--- src/rtl/multicycle_addsub_if.sv ---
// Handshake and operand/result bundle for the multi-cycle adder/subtractor.
// The requester drives the master side; the arithmetic unit implements the slave side.
interface multicycle_addsub_if #(
    parameter int WIDTH = 8
);
    logic             start;
    logic             sub;
    logic             cin;
    logic [WIDTH-1:0] A;
    logic [WIDTH-1:0] B;
    logic             busy;
    logic             done;
    logic [WIDTH-1:0] sum;
    logic             cout;
    logic             overflow;
    logic             zero;

    modport master (
        output start, sub, cin, A, B,
        input  busy, done, sum, cout, overflow, zero
    );

    modport slave (
        input  start, sub, cin, A, B,
        output busy, done, sum, cout, overflow, zero
    );
endinterface

--- src/rtl/multicycle_addsub.sv ---
// Shared multi-cycle adder/subtractor: one CHUNK-bit ripple slice per clock,
// carry held between cycles, results published together with a one-cycle done pulse.
//
// state | meaning
// IDLE  | waiting for start; results hold last completed op
// RUN   | one chunk per edge, cnt_q counts remaining chunks down to 0
module multicycle_addsub #(
    parameter int WIDTH = 8,
    parameter int CHUNK = 2
) (
    input  logic              clk,
    input  logic              reset,
    multicycle_addsub_if.slave bus
);
    localparam int NCHUNK = WIDTH / CHUNK;
    localparam int CNT_W  = (NCHUNK > 1) ? $clog2(NCHUNK) : 1;

    generate
        if (WIDTH < 2 || CHUNK < 1 || (WIDTH % CHUNK) != 0) begin : g_bad_params
            $error("multicycle_addsub: WIDTH must be >= 2 and a multiple of CHUNK");
        end
    endgenerate

    typedef enum logic {IDLE, RUN} state_t;

    state_t           state_q, state_d;
    logic             accept, finish;
    logic [WIDTH-1:0] a_q, b_q, res_q, res_d;
    logic             carry_q;
    logic [CNT_W-1:0] cnt_q;
    logic [CHUNK-1:0] slice_sum;
    logic             slice_cout, msb_cin;
    logic [WIDTH-1:0] sum_q;
    logic             done_q, cout_q, ovf_q, zero_q;

    always_ff @(posedge clk) begin
        if (reset) state_q <= IDLE;
        else       state_q <= state_d;
    end

    always_comb begin
        state_d = state_q;
        accept  = 1'b0;
        finish  = 1'b0;
        unique case (state_q)
            IDLE: begin
                if (bus.start) begin
                    accept  = 1'b1;
                    state_d = RUN;
                end
            end
            RUN: begin
                if (cnt_q == '0) begin
                    finish  = 1'b1;
                    state_d = IDLE;
                end
            end
            default: state_d = IDLE;
        endcase
    end

    // Operands shift right each cycle, so the active chunk always sits in the low bits.
    always_comb begin
        logic c;
        c         = carry_q;
        msb_cin   = carry_q;
        slice_sum = '0;
        for (int i = 0; i < CHUNK; i++) begin
            if (i == CHUNK - 1) msb_cin = c;
            slice_sum[i] = a_q[i] ^ b_q[i] ^ c;
            c            = (a_q[i] & b_q[i]) | (c & (a_q[i] ^ b_q[i]));
        end
        slice_cout = c;
        res_d      = (res_q >> CHUNK) | (WIDTH'(slice_sum) << (WIDTH - CHUNK));
    end

    always_ff @(posedge clk) begin
        if (reset) begin
            a_q     <= '0;
            b_q     <= '0;
            res_q   <= '0;
            carry_q <= 1'b0;
            cnt_q   <= '0;
            sum_q   <= '0;
            done_q  <= 1'b0;
            cout_q  <= 1'b0;
            ovf_q   <= 1'b0;
            zero_q  <= 1'b0;
        end else begin
            done_q <= finish;
            if (accept) begin
                a_q     <= bus.A;
                b_q     <= bus.B ^ {WIDTH{bus.sub}};
                carry_q <= bus.cin ^ bus.sub;
                cnt_q   <= CNT_W'(NCHUNK - 1);
                res_q   <= '0;
            end else if (state_q == RUN) begin
                a_q     <= a_q >> CHUNK;
                b_q     <= b_q >> CHUNK;
                carry_q <= slice_cout;
                cnt_q   <= cnt_q - CNT_W'(1);
                res_q   <= res_d;
            end
            // Final chunk: publish all flags in the same edge so no partial result is visible.
            if (finish) begin
                sum_q  <= res_d;
                cout_q <= slice_cout;
                ovf_q  <= slice_cout ^ msb_cin;
                zero_q <= (res_d == '0);
            end
        end
    end

    assign bus.busy     = (state_q == RUN);
    assign bus.done     = done_q;
    assign bus.sum      = sum_q;
    assign bus.cout     = cout_q;
    assign bus.overflow = ovf_q;
    assign bus.zero     = zero_q;
endmodule

--- src/flat_wrapper.sv ---
// flat-port wrapper written by rule: the top's interface ports become plain ports
module multicycle_addsub_flat 
#(
    parameter int WIDTH = 8,
    parameter int CHUNK = 2
)
  (clk, reset, bus_start, bus_sub, bus_cin, bus_A, bus_B, bus_busy, bus_done, bus_sum, bus_cout, bus_overflow, bus_zero);
  multicycle_addsub_if #(.WIDTH(WIDTH)) bus_i ();
  input  logic clk;
  input  logic reset;
  input wire logic [$bits(bus_i.start)-1:0] bus_start;
  input wire logic [$bits(bus_i.sub)-1:0] bus_sub;
  input wire logic [$bits(bus_i.cin)-1:0] bus_cin;
  input wire logic [$bits(bus_i.A)-1:0] bus_A;
  input wire logic [$bits(bus_i.B)-1:0] bus_B;
  output wire logic [$bits(bus_i.busy)-1:0] bus_busy;
  output wire logic [$bits(bus_i.done)-1:0] bus_done;
  output wire logic [$bits(bus_i.sum)-1:0] bus_sum;
  output wire logic [$bits(bus_i.cout)-1:0] bus_cout;
  output wire logic [$bits(bus_i.overflow)-1:0] bus_overflow;
  output wire logic [$bits(bus_i.zero)-1:0] bus_zero;
  assign bus_i.start = bus_start;
  assign bus_i.sub = bus_sub;
  assign bus_i.cin = bus_cin;
  assign bus_i.A = bus_A;
  assign bus_i.B = bus_B;
  assign bus_busy = bus_i.busy;
  assign bus_done = bus_i.done;
  assign bus_sum = bus_i.sum;
  assign bus_cout = bus_i.cout;
  assign bus_overflow = bus_i.overflow;
  assign bus_zero = bus_i.zero;
  multicycle_addsub #(.WIDTH(WIDTH), .CHUNK(CHUNK)) u_core (.clk(clk), .reset(reset), .bus(bus_i));
endmodule
--- config.mk ---
export PLATFORM = ihp-sg13g2
export DESIGN_NAME = multicycle_addsub_flat
export DESIGN_NICKNAME = d
export VERILOG_FILES = /design/src/rtl/multicycle_addsub_if.sv /design/src/rtl/multicycle_addsub.sv /design/src/flat_wrapper.sv
export SDC_FILE = /design/constraint.sdc
export NUM_CORES = 1
export LEC_CHECK = 0
export ABC_AREA = 1
export BUFFER_PORTS_ARGS = -buffer_cell sg13g2_buf_2
export CAP_MARGIN = 20
export CORE_MARGIN = 25
export CORE_UTILIZATION = 55
export CTS_CLUSTER_DIAMETER = 200
export DETAILED_ROUTE_END_ITERATION = 12
export PLACE_DENSITY = 0.78
export SLEW_MARGIN = 20
export SYNTH_ARGS = -nofsm -noshare
export SYNTH_HDL_FRONTEND = slang
export SYNTH_SLANG_ARGS = --single-unit
export TNS_END_PERCENT = 50
--- constraint.sdc ---
create_clock -name clk -period 1.9 [get_ports clk]
set_input_delay 0.38 -clock clk [delete_from_list [all_inputs] [get_ports clk]]
set_output_delay 0.38 -clock clk [all_outputs]
set_load 0.02 [all_outputs]
-- Yosys cells after proc, flatten, opt, wreduce, memory -nomap -nowiden
Index checks and enable logic that the tools add are counted.
- logic and storage cells: 45
- flip-flop bits (word level): 40
- output and inout bits: 13
- input port bits: 21
- $add $sub $neg: 1
- bitwise gates (word level): 15
- muxes and demuxes: 14
- reductions and logical operators: 4
- operator list (kind ; number):
    two-way mux 8 bit ; 4
    zero test 8 bit ; 1
    bitwise OR 6 x 8 -> 8 bit ; 1
    bitwise XOR 8 bit ; 1
    two-way mux 1 bit ; 7
    bitwise XOR 1 bit ; 6
    bitwise AND 1 bit ; 4
    two-way mux 2 bit ; 2
    zero test 2 bit ; 1
    bitwise OR 1 bit ; 2
    one-hot mux 1 bit (2 select lines) ; 1
    nonzero test 2 bit ; 1
    OR reduction 2 bit ; 1
    subtractor 2 x 1 -> 2 bit (second input constant) ; 1
    NOT 1 bit ; 1

-- Longest topological paths before layout
Gate-level depths: netlist (run 1).
- depth in word-level cells: 7
- mapped depth: 8
- mapped depth without buffers: 8

-- Worst setup path before layout (run 1)
Ideal clock, no wire load.
- path type: input port to flip-flop
- start: input bus_sub
- end: register u_core.carry_q
- path buffers: 1
- slack: 0.916 ns
- setup time: 0.127 ns
- stages: 4
- required time: 1.773 ns
- arrival: 0.858 ns
- cells stage by stage: buf_1 -> xor2_1 -> a22oi_1 -> a21oi_1
- longest elaborated chain between the ends: 2
- RTL lines (item ; RTL line ; source):
    start: declaration ; flat_wrapper.sv:12 ; input wire logic [$bits(bus_i.sub)-1:0] bus_sub;
    bitwise XOR 1 bit ; multicycle_addsub.sv:94 ; carry_q <= bus.cin ^ bus.sub;
    two-way mux 1 bit ; multicycle_addsub.sv:91 ; if (accept) begin
    end signal: assignment ; multicycle_addsub.sv:94 ;
    end signal: assignment ; multicycle_addsub.sv:100 ; carry_q <= slice_cout;
    end: declaration ; multicycle_addsub.sv:29 ; logic carry_q;
Every way passes these cells.
A chain may end at the register's enable or synchronous reset.

-- Worst setup path after layout (run 1)
- start: register u_core.state_q (netlist: u_core.bus.busy)
- end: register u_core.a_q[2]
- longest elaborated chain between the ends: 2
- elaborated cells between the ends (all ways): 3
- those cells by class: mux (2); reduce/logical (1)
- RTL lines (item ; RTL line ; source):
    start: declaration ; multicycle_addsub.sv:26 ; state_t state_q, state_d;
    start signal: assignment ; multicycle_addsub.sv:38 ; else state_q <= state_d;
    two-way mux 1 bit ; multicycle_addsub.sv:45 ; unique case (state_q)
    two-way mux 8 bit or nonzero test 2 bit (tied branches) ; n/a ;
    end signal: assignment ; multicycle_addsub.sv:92 ; a_q <= bus.A;
    end signal: assignment ; multicycle_addsub.sv:98 ; a_q <= a_q >> CHUNK;
    end: declaration ; multicycle_addsub.sv:28 ; logic [WIDTH-1:0] a_q, b_q, res_q, res_d;
Several ways; a longest one is shown, not always the timed one.

==> results of run 1 <==
## area by class of cell
class	count	area [sq um]
inverters	20	129
tie cells	38	276
repair buffers	43	372
flip-flops and latches	38	1860
clock buffers	9	131
multi-input cells	129	1200
fillers	284	1830
clock inverters	2	10.9
## layer usage
layer	wire, microns	part of all wire [%]
Metal4	63	1.2
Metal5	0	0
Metal2	3000	55
Metal3	2350	43
## flip-flops by register name (all words and copies together) (netlist names)
signal / cells
u_core.bus.sum: 8
u_core.a_q: 8
u_core.res_q: 6
u_core.bus.zero: 1
u_core.cnt_q: 2
u_core.b_q: 8
u_core.bus.overflow: 1
u_core.bus.done: 1
u_core.bus.cout: 1
u_core.carry_q: 1
u_core.bus.busy: 1
## cells in the mapped netlist, drive strengths merged
library cell	instances
nor3	2
nand2	36
nand3	5
xor2	9
nor2	19
xnor2	1
or2	1
tiehi	1
nand2b	1
nor2b	7
a21oi	19
dfrbpq	38
a221oi	6
a22oi	9
inv	20
o21ai	14
buf	8
## worst min-delay path, stage by stage (launching register included)
cell	delay, ns
dfrbpq_1	0.18
nand2_1	0.04
o21ai_1	0.04
## kinds of logic (layout without fill, tap and decap cells)
kind of cell	count (synthesis)	in the layout	synth area share, %
AND/OR/NAND/NOR	71	71	17.2
AO/OA/AOI/OAI	48	48	14.7
flip-flops	38	38	56.5
buffers and inverters	28	74	6.94
XOR/XNOR	10	10	4.41
other	1	38	0.220
## cell usage in the layout (no fill, tap or decap), drive strengths merged, types with 2 or more instances in the layout
master	Yosys	final
o21ai	14	14
nand2	36	36
nor3	2	2
a221oi	6	6
inv	20	22
a21oi	19	19
nand3	5	5
xor2	9	9
dfrbpq	38	38
tiehi	1	38
nor2b	7	7
a22oi	9	9
nor2	19	19
buf	8	52
## how the worst min path moves through the flow
| stage | cells past startpoint | end | from | slack (ns) |
|---|---|---|---|---|
| 6_report | 2 | u_core.bus.sum[5] | u_core.bus.sum[5] | 0.29 |
| 5_1_grt | 2 | u_core.bus.sum[5] | u_core.bus.sum[5] | 0.31 |
| 4_1_cts | 2 | u_core.bus.sum[5] | u_core.bus.sum[5] | 0.29 |
| 3_5_place_dp | 2 | u_core.bus.sum[5] | u_core.bus.sum[5] | 0.28 |
| 3_3_place_gp | 2 | u_core.bus.sum[5] | u_core.bus.sum[5] | 0.28 |
| 2_1_floorplan | 2 | u_core.res_q[2] | u_core.res_q[4] | 0.27 |
## through the flow
| step | instance area (sq um) | power, mW |
|---|---|---|
| CTS | 3980 | 1.65 |
| global route | 3980 | 1.71 |
| floorplan | 3560 | 1.26 |
| finish | 3980 | 1.64 |
| global placement | 3830 | 1.30 |
| detailed placement | 3830 | 1.30 |
## power by group through the flow
stage	Clock (mW)	Sequential, mW	Combinational [mW]
2_1_floorplan	0	1.16	0.101
3_3_place_gp	0	1.16	0.137
3_5_place_dp	0	1.16	0.139
4_1_cts	0.361	1.15	0.140
5_1_grt	0.399	1.15	0.160
6_report	0.348	1.15	0.140
==> summary.txt, run 1 <==
Outcome
  – Status: finished, final reports clean

STA
  – Tightest Pin Transition: 0.260 ns
  – Max Slew Vio Count: 0
  – Worst Setup Slack, final: 0.790 ns
  – Crit share post-route: 58.4%
  – Final setup vio count: 0
  – Unrepaired setup endpoints after global routing: no
  – Fmax: ~0.90 GHz
  – Hold Worst Slack: a little under 0.3 ns
  – Pins over their fanout limit: 0
  – Max Clock Skew: 0.00295 ns
  – Relative slew slack: 89.6%
  – Total negative slack: 0 ns
  – Hold Fails Final Rpt: 0
  – Post-route minimum period: 1.11 ns

Synth
  – Area contributors post-synth: dfrbpq_1, nand2_1, a21oi_1
  – Cells after synthesis: a little under 200
  – Register area share after synthesis: between 50% and 60%
  – Mapped cell area: 0.00329 sq mm
  – Netlist cell types: 25
  – Largest area contributor in the netlist: dfrbpq_1
  – Area share of the largest cell type after synthesis: 56.5%
  – Avg Synthesized Cell Area: between 15 and 20 sq um
  – Ys Warns: 1
  – Yosys reg bits: 38

Pwr
  – Net Sw Frac: 16.8%
  – Logic pwr share: 8.5%
  – Flop pwr share: between 70% and 80%
  – P_int: 1.36 mW
  – Switching power total: ~280 uW
  – Clock power frac: around a fifth
  – PD cells: 412 mW/mm^2
  – Peak supply drop: 3.81 mV
  – Pleak: 133 nW

CTS
  – CTS tree: done
  – Root cell of the clock tree: buf_4
  – Post-CTS Resized: 0
  – Skew-Pair Late Insertion Delay: 0.22 ns
  – Total CTS buffers: 9
  – Hold buffer count at cts: 0
  – Setup Buffers After CTS: 0
  – Max Root-Sink Buffers: 2
  – Clock sink count: 38
  – Clock-pin slew on the worst setup and hold paths: 0.04 ns
  – H-Tree Depth: 3

Final layout
  – Area delta synth->final: 20.7%
  – Number of cells in the finished layout apart from fillers: 279
  – Fin util: 68.5%
  – Antenna diodes: 0
  – Share of cells above drive strength 1: between 15 and 20%
  – Final #Nets: 300

Place
  – Final GP Congestion: 0.489
  – Cell count after placement: 268
  – Post-place setup slack: 0.731 ns
  – DPL Wire Length: 4.27 mm
  – IO Port Bufs: 33

Route
  – Routed wire length: approximately 5.4 mm
  – DRC: 0
  – Routed Antenna Nets: 0
  – Vias/cell: 5.06
  – 1st-iter DRT viols: 60
  – DR WL/cell: 19.4 microns
  – Drt pass-1 iters: 4
  – Vias: 1412

Setup path
  – R2R Path End: u_core.a_q[2]
  – CP max stage cell: dfrbpq_1
  – Reg2Reg Depth: 5
  – WP buf/inv: 2
  – CP startpoint: u_core.bus.busy
  – Arrival time of the worst setup path: 1.22 ns
  – Crit path cell chain: buf_1 -> nor2_2 -> buf_1 -> a221oi_1 -> nor2_1
  – Req. time, crit path: 2.01 ns
  – R2R setup slack: 0.79 ns
  – CP dominant cell by count: buf_1
  – CP Capture Type: flop
  – Reg-to-reg startpoint: u_core.bus.busy
  – End of the critical path: u_core.a_q[2]
  – Crit path max-delay family: buffers and inverters
  – Startpoint type of the worst setup path: flop
  – Critical path class: flop to flop
  – Critical path depth in cells: 5
  – Delay of the slowest critical-path stage: 0.29 ns
  – Max FO, Critical Path: 8

Flow run
  – Max-capacitance violation count: 0

Die
  – Core area: 0.00581 sq mm
  – Io pins: 34
  – Chip height: 127 microns
  – Die Span X: 127 microns
  – Starting Density: 56.7%
  – Die Area: 0.0162 sq mm
  – Rows: 20
  – Tap cells: 0

Global route
  – Largest net degree at the start of global routing: 9
  – Antenna violations before repair: 0
  – Busiest grt layer: Metal2
  – First-pass GRT wire length: a little under 9 mm
  – Gr usage total: under 10%
  – Total gr overflow: 0
  – Grt Metal3 use: 7.74%
  – GR Util Metal2: 13.0%
  – Global routing usage on Metal4: 0%
  – Vias in the first global route: 1467

Min path
  – Worst hold path type: flop to flop
Power figures use the tool's default switching activity.
==> run 2: changes to the inputs <==
Settings changed: ABC_AREA 1 to 0, CORE_UTILIZATION 55 to 50, PLACE_DENSITY 0.78 to 0.75.
Clock period 1.9 ns to 0.9 ns, I/O delays scaled along.
==> run 2 against run 1 <==
Net effect:
- wire length increased by 18%
- synthesized area increased by 5.2%
- cell area increased by 12%
- sequential share of layout area decreased by 4.9 points
- hold slack got worse by 0.14 ns
- total power increased by 130%
- sequential power increased by 110%
- first-iteration DRC count increased by 1.7%
- critical path depth decreased by 2
- die area increased by 9.4%
- largest cell class unchanged
- largest power group unchanged
==> summary.txt, run 2 <==
Outcome
  – Status: finished, final reports clean (unchanged)

Global route
  – First-pass GRT wire length: 10.3 mm (was 8.79 mm)
  – Antenna violations before repair: 0 (unchanged)
  – Largest net degree at the start of global routing: 9 (unchanged)
  – Total gr overflow: 0 (unchanged)
  – Vias in the first global route: 1699 (was 1467)
  – Gr usage total: 5.28% (was 5.04%)

STA
  – Final setup vio count: 0 (unchanged)
  – Max Slew Vio Count: 0 (unchanged)
  – Pins over their fanout limit: 0 (unchanged)
  – Tightest Pin Transition: 0.194 ns (was 0.260 ns)
  – Hold Fails Final Rpt: 0 (unchanged)
  – Unrepaired setup endpoints after global routing: yes (was no)
  – Crit share post-route: 97.6%
  – Post-route minimum period: 0.878 ns
  – Max Clock Skew: 0.00716 ns (was 0.00295 ns)
  – Fmax: roughly 1.1 GHz
  – Relative slew slack: 92.3% (was 89.6%)
  – Hold Worst Slack: 0.153 ns (was 0.290 ns)

Synth
  – Largest area contributor in the netlist: dfrbpq_1 (unchanged)
  – Register area share after synthesis: 53.7% (was 56.5%)
  – Ys Warns: 1 (unchanged)
  – Netlist cell types: 24 (was 25)
  – Mapped cell area: 0.00347 sq mm (was 0.00329 sq mm)
  – Most common cell in the netlist: nand2_1 (was dfrbpq_1)
  – Area contributors post-synth: dfrbpq_1, nand2_1, a21oi_1 (unchanged)
  – Cells after synthesis: 210 (was 196)
  – Post-synth top flop: dfrbpq_1 (unchanged)
  – Area share of the largest cell type after synthesis: 53.7% (was 56.5%)
  – Post-synth top cells: nand2_1, dfrbpq_1, a21oi_1 (was dfrbpq_1, nand2_1, a21oi_1)
  – Avg Synthesized Cell Area: 16.5 sq um (was 16.8 sq um)
  – Yosys reg bits: 38 (unchanged)

Route
  – Routed wl Metal4: 92 microns (was 63 microns)
  – Routed wire length: 6.40 mm (was 5.41 mm)
  – Wire length on Metal3: 2.42 mm (was 2.35 mm)
  – Metal2 Wirelength: 3.89 mm (was 3.00 mm)
  – DRC: 0 (unchanged)
  – Vias/cell: 4.88 (was 5.06)
  – DR WL/cell: 20.3 microns (was 19.4 microns)
  – Vias: 1538 (was 1412)
  – 1st-iter DRT viols: 61 (was 60)
  – Routed Antenna Nets: 0 (unchanged)
  – Drt pass-1 iters: 4 (unchanged)

CTS
  – Hold buffer count at cts: 0 (unchanged)
  – H-Tree Depth: 3 (unchanged)
  – Max Root-Sink Buffers: 2 (unchanged)
  – CTS tree: done (unchanged)
  – Root cell of the clock tree: buf_4 (unchanged)
  – Clock sink count: 38 (unchanged)
  – Skew-Pair Late Insertion Delay: 0.23 ns (was 0.22 ns)
  – Total CTS buffers: 9 (unchanged)
  – Clock-pin slew on the worst setup and hold paths: 0.05 ns (was 0.04 ns)

Setup path
  – Req. time, crit path: 0.72 ns (was 2.01 ns)
  – Startpoint type of the worst setup path: flop (unchanged)
  – Crit path max-delay family: buffers and inverters (unchanged)
  – Max FO, Critical Path: 7 (was 8)
  – WP buf/inv: 3 (was 2)
  – Critical path class: flop to output port (was flop to flop)
  – CP Capture Type: output port (was flop)
  – Delay of the slowest critical-path stage: 0.22 ns (was 0.29 ns)
  – CP max stage cell: dfrbpq_2 (was dfrbpq_1)
  – Crit path cell chain: buf_2 -> buf_8 -> buf_8 (was buf_1 -> nor2_2 -> buf_1 -> a221oi_1 -> nor2_1)
  – Arrival time of the worst setup path: 0.70 ns (was 1.22 ns)
  – Reg-to-reg startpoint: u_core.bus.busy (unchanged)
  – CP startpoint: u_core.bus.busy (unchanged)
  – CP dominant cell by count: buf_8 (was buf_1)

Place
  – DPL Wire Length: 5.09 mm (was 4.27 mm)
  – IO Port Bufs: 33 (unchanged)
  – Final GP Congestion: 0.482 (was 0.489)

Final layout
  – Area delta synth->final: 28.6% (was 20.7%)
  – Most frequent cells in the layout: nand2_1, buf_2, tiehi (was dfrbpq_1, tiehi, nand2_1)
  – Filler cells: 351 (was 284)
  – Antenna diodes: 0 (unchanged)
  – Share of cells above drive strength 1: 20.0% (was 17.9%)
  – Fin util: 68.0% (was 68.5%)
  – Final #Nets: 331 (was 300)
  – Commonest non-fill, non-tap cell in the layout: nand2_1

Die
  – Io pins: 34 (unchanged)
  – Rows: 21 (was 20)
  – Tap cells: 0 (unchanged)
  – Die Area: 0.0178 sq mm (was 0.0162 sq mm)
  – Core area: 0.00655 sq mm (was 0.00581 sq mm)
  – Chip height: 133 microns (was 127 microns)
  – Die Span X: 133 microns (was 127 microns)
  – Starting Density: 52.9% (was 56.7%)

Pwr
  – Pleak: 150 nW (was 133 nW)
  – Design Power: 3.69 mW (was 1.64 mW)
  – PD cells: 827 mW/mm^2 (was 412 mW/mm^2)
  – Peak supply drop: 10.8 mV (was 3.81 mV)

Min path
  – Worst hold path type: input port to flop (was flop to flop)
  – Hold Path Origin: bus_A[7] (was u_core.bus.sum[5])

Flow run
  – Max-capacitance violation count: 0 (unchanged)
==> run 2: final timing paths <==
| path | end | slack, ns | cells past startpoint |
|---|---|---|---|
| worst min-delay path | u_core.a_q[7] | 0.15 | 3 |
| worst min register to register | u_core.bus.overflow | 0.28 | 2 |
| worst max register to register | u_core.bus.zero | 0.03 | 7 |
| worst max-delay path | bus_busy | 0.02 | 3 |
==> run 2: routing by layer <==
| metal | part of all wire (%) | global-route usage, % |
|---|---|---|
| Metal5 | 0 | 0 |
| Metal3 | 38 | 7.54 |
| Metal4 | 1.4 | 0 |
| Metal2 | 61 | 14.4 |
==> run 2: area by class of cell <==
| type | count | area [sq um] | area share [%] |
|---|---|---|---|
| Clock buffer | 14 | 167 | 3.74 |
| Clock inverter | 2 | 10.9 | 0.244 |
| Inverter | 11 | 74.4 | 1.67 |
| Multi-Input combinational cell | 147 | 1430 | 32.2 |
| Sequential cell | 38 | 1870 | 41.9 |
| Tie cell | 38 | 276 | 6.19 |
| Timing Repair Buffer | 65 | 630 | 14.1 |
==> run 2: logic make-up after synthesis <==
family | share of synthesized area [%]
other | 0.209
AND/OR/NAND/NOR | 19.2
AO/OA/AOI/OAI | 12.3
buffers and inverters | 5.13
XOR/XNOR | 5.86
multiplexers | 3.66
flip-flops | 53.7
==> run 2: power by group <==
group / switching (mW) / internal [mW]
logic: 0.225 / 0.199
clock network: 0.398 / 0.435
registers: 0.0390 / 2.39
==> run 2: what timing repair did <==
item                                    CTS  global route
gates resized for setup                   6             7
cloned                                    0             0
pin swaps                                 1             3
endpoints found under the setup margin    3            17
setup buffers                             1             3
==> run 2: worst register-to-register path, stage delays in order (launching register included) <==
cell	delay [ns]
dfrbpq_2	0.22
buf_8	0.09
inv_8	0.03
nor3_2	0.12
nand2_2	0.09
inv_2	0.05
nand3b_1	0.08
o21ai_1	0.08
==> run 2: per-stage QoR <==
stage | setup TNS, ns | area, sq um | setup WS (ns) | std cells
after floorplan | 0 | 3740 | 0.0383 | 247
after global placement | 0 | 4200 | 0.0178 | 296
after detailed placement | 0 | 4200 | 0.00318 | 296
after CTS | -0.0109 | 4420 | -0.0109 | 313
after global routing | -0.167 | 4460 | -0.0422 | 315
final | 0 | 4460 | 0.0218 | 315
==> run 3: changes to the inputs <==
Settings changed: BUFFER_PORTS_ARGS -buffer_cell sg13g2_buf_2 to default, CELL_PAD_IN_SITES_DETAIL_PLACEMENT from default to 1, CELL_PAD_IN_SITES_GLOBAL_PLACEMENT from default to 2, CORE_UTILIZATION 50 to 36, DONT_BUFFER_PORTS from default to 1, PLACE_DENSITY 0.75 to 0.74.
==> run 3 against run 2 <==
Net effect:
- flip-flop and latch count stayed put
- via count is 9.6% lower
- critical path depth is 3 higher
- clock-buffer cell count stayed put
- critical path type is now flop to flop
- the flow now finishes with violations (hold timing)
- final cell count is 16% lower
- sequential share of layout area is 5.1 points higher
- combinational power is 32% lower
- worst setup slack better by 0.034 ns
- highest routed layer unchanged
- clock skew is 0.00055 ns higher
==> summary.txt, run 3 (same netlist as run 2, synthesis figures left out) <==
Global route
  – Largest net degree at the start of global routing: 38 (was 9)
  – Gr usage total: 4.42% (was 5.28%)
  – First-pass GRT wire length: 10.3 mm (about the same)
  – Vias in the first global route: 1527 (was 1699)
  – Antenna violations before repair: 0 (unchanged)
  – Total gr overflow: 0 (unchanged)

Die
  – Tap cells: 0 (unchanged)
  – Die Span X: 148 microns (was 133 microns)
  – Die Area: 0.0219 sq mm (was 0.0178 sq mm)
  – Core area: 0.00921 sq mm (was 0.00655 sq mm)
  – Chip height: 148 microns (was 133 microns)
  – Rows: 25 (was 21)
  – Io pins: 34 (unchanged)
  – Starting Density: 37.6% (was 52.9%)

Route
  – Routed wire length: 6.52 mm (was 6.40 mm)
  – Vias: 1391 (was 1538)
  – Routed Antenna Nets: 0 (unchanged)
  – Drt pass-1 iters: 4 (unchanged)
  – 1st-iter DRT viols: 50 (was 61)
  – DRC: 0 (unchanged)
  – DR WL/cell: 24.6 microns (was 20.3 microns)
  – Vias/cell: 5.25 (was 4.88)

Setup path
  – CP Capture Type: flop (was output port)
  – Critical path class: flop to flop (was flop to output port)
  – Arrival time of the worst setup path: 0.94 ns (was 0.70 ns)
  – Startpoint type of the worst setup path: flop (unchanged)
  – Crit path max-delay family: flip-flops (was buffers and inverters)
  – WP buf/inv: 2 (was 3)
  – CP max stage cell: dfrbpq_2 (unchanged)
  – Delay of the slowest critical-path stage: 0.23 ns (was 0.22 ns)
  – Max FO, Critical Path: 6 (was 7)
  – Crit path cell chain: buf_1 -> nor2b_2 -> a21oi_2 -> buf_2 -> nand2_1 -> o21ai_1 (was buf_2 -> buf_8 -> buf_8)
  – Req. time, crit path: 1.00 ns (was 0.72 ns)
  – R2R Path End: u_core.bus.sum[5] (was u_core.bus.zero)
  – Reg-to-reg startpoint: u_core.bus.busy (unchanged)
  – Reg2Reg Depth: 6 (was 7)
  – R2R setup slack: 0.06 ns (was 0.03 ns)

Min path
  – Worst hold path type: input port to flop (unchanged)
  – Hold EP: u_core.a_q[3] (was u_core.a_q[7])
  – Hold Path Origin: reset (was bus_A[7])
  – Hold path cells: 1 (was 3)

STA
  – Total negative slack: 0 ns (unchanged)
  – Pins over their fanout limit: 0 (unchanged)
  – Relative slew slack: 93.2% (was 92.3%)
  – Hold Fails Final Rpt: 1 (was 0)
  – Crit share post-route: 93.7% (was 97.6%)
  – Tightest Pin Transition: 0.171 ns (was 0.194 ns)
  – Post-route minimum period: 0.844 ns (was 0.878 ns)
  – Hold Worst Slack: -0.000291 ns (was 0.153 ns)
  – Final setup vio count: 0 (unchanged)
  – Fmax: 1.19 GHz (was 1.14 GHz)
  – Max Clock Skew: 0.00771 ns (was 0.00716 ns)
  – Unrepaired setup endpoints after global routing: yes (unchanged)
  – Worst Setup Slack, final: 0.0563 ns (was 0.0218 ns)
  – Max Slew Vio Count: 0 (unchanged)

Final layout
  – Fin util: 43.1% (was 68.0%)
  – Antenna diodes: 0 (unchanged)
  – Share of cells above drive strength 1: 7.92% (was 20.0%)
  – Area delta synth->final: 14.5% (was 28.6%)
  – Most frequent cells in the layout: nand2_1, tiehi, dfrbpq_1 (was nand2_1, buf_2, tiehi)
  – Final #Nets: 281 (was 331)
  – Final Instance Area: 0.00397 sq mm (was 0.00446 sq mm)
  – Number of cells in the finished layout apart from fillers: 265 (was 315)
  – Commonest non-fill, non-tap cell in the layout: nand2_1 (unchanged)

Place
  – Cell count after placement: 246 (was 296)
  – Post-place setup slack: 0.0143 ns (was 0.00318 ns)
  – Post-place instance area: 0.00372 sq mm (was 0.00420 sq mm)
  – IO Port Bufs: 0 (was 33)
  – Final GP Congestion: 0.476 (was 0.482)
  – DPL Wire Length: 4.87 mm (was 5.09 mm)

CTS
  – Clock sink count: 38 (unchanged)
  – Max Root-Sink Buffers: 2 (unchanged)
  – Clock-pin slew on the worst setup and hold paths: 0.05 ns (about the same)
  – H-Tree Depth: 3 (unchanged)
  – Hold buffer count at cts: 1 (was 0)
  – Total CTS buffers: 9 (unchanged)
  – Root cell of the clock tree: buf_4 (unchanged)
  – Skew-Pair Late Insertion Delay: 0.23 ns (about the same)
  – CTS tree: done (unchanged)

Flow run
  – Max-capacitance violation count: 0 (unchanged)

Outcome
  – Status: complete, but fails checks (was finished, final reports clean)
  – Failing checks: hold timing

Pwr
  – Peak supply drop: 9.56 mV (was 10.8 mV)
  – Design Power: 3.58 mW (was 3.69 mW)
  – Pleak: 319 nW (was 150 nW)
  – PD cells: 902 mW/mm^2 (was 827 mW/mm^2)
## run 3: cell types whose count changed in the layout (fill, tap and decap cells not counted), moves of 2 or more
cell and delta:
buf_2 -36, dfrbpq_2 -2, buf_8 -4, buf_1 -11, dfrbpq_1 +2
## run 3: power breakdown
group	switching [mW]	internal [mW]
Clock	0.416	0.435
Sequential	0.0509	2.39
Combinational	0.156	0.134
## run 3: per-layer routing
metal	vias to the layer above	global-route usage, %	routed length [microns]
Metal5	-	0	0
Metal4	0	0	23
Metal3	6	6.74	2900
Metal2	592	11.5	3600
Metal1	793	-	-
## run 3: cell type report
type	instances	area, sq um
Fill cell	645	5240
Sequential cell	38	1860
Multi-Input combinational cell	147	1430
Tie cell	38	276
Clock buffer	14	167
Timing Repair Buffer	15	145
Inverter	11	74.4
Clock inverter	2	10.9
## run 3: worst register-to-register path, stage delays in order, from the launching register on
cell and delay (ns):
dfrbpq_2 0.23, buf_1 0.09, nor2b_2 0.08, a21oi_2 0.10
buf_2 0.12, nand2_1 0.05, o21ai_1 0.05
## run 3: repair_timing
item / CTS / global route
gates resized for setup: 1 / 7
endpoints found under the setup margin: 1 / 10
hold endpoints to repair: 1 / 19
pin swaps: 0 / 3
gates cloned: 0 / 0
setup buffers: 0 / 2
## run 3: worst max-delay path by stage
stage / start / to / slack [ns] / cells past startpoint
finish: u_core.bus.busy / u_core.bus.sum[5] / 0.06 / 6
global route: u_core.bus.busy / u_core.bus.sum[1] / -0.006 / 6
CTS: u_core.bus.busy / u_core.bus.sum[1] / 0.003 / 5
detailed placement: u_core.bus.busy / u_core.bus.sum[1] / 0.01 / 5
global placement: u_core.b_q[0] / u_core.res_q[7] / 0.06 / 4
floorplan: u_core.bus.busy / u_core.bus.zero / 0.04 / 6
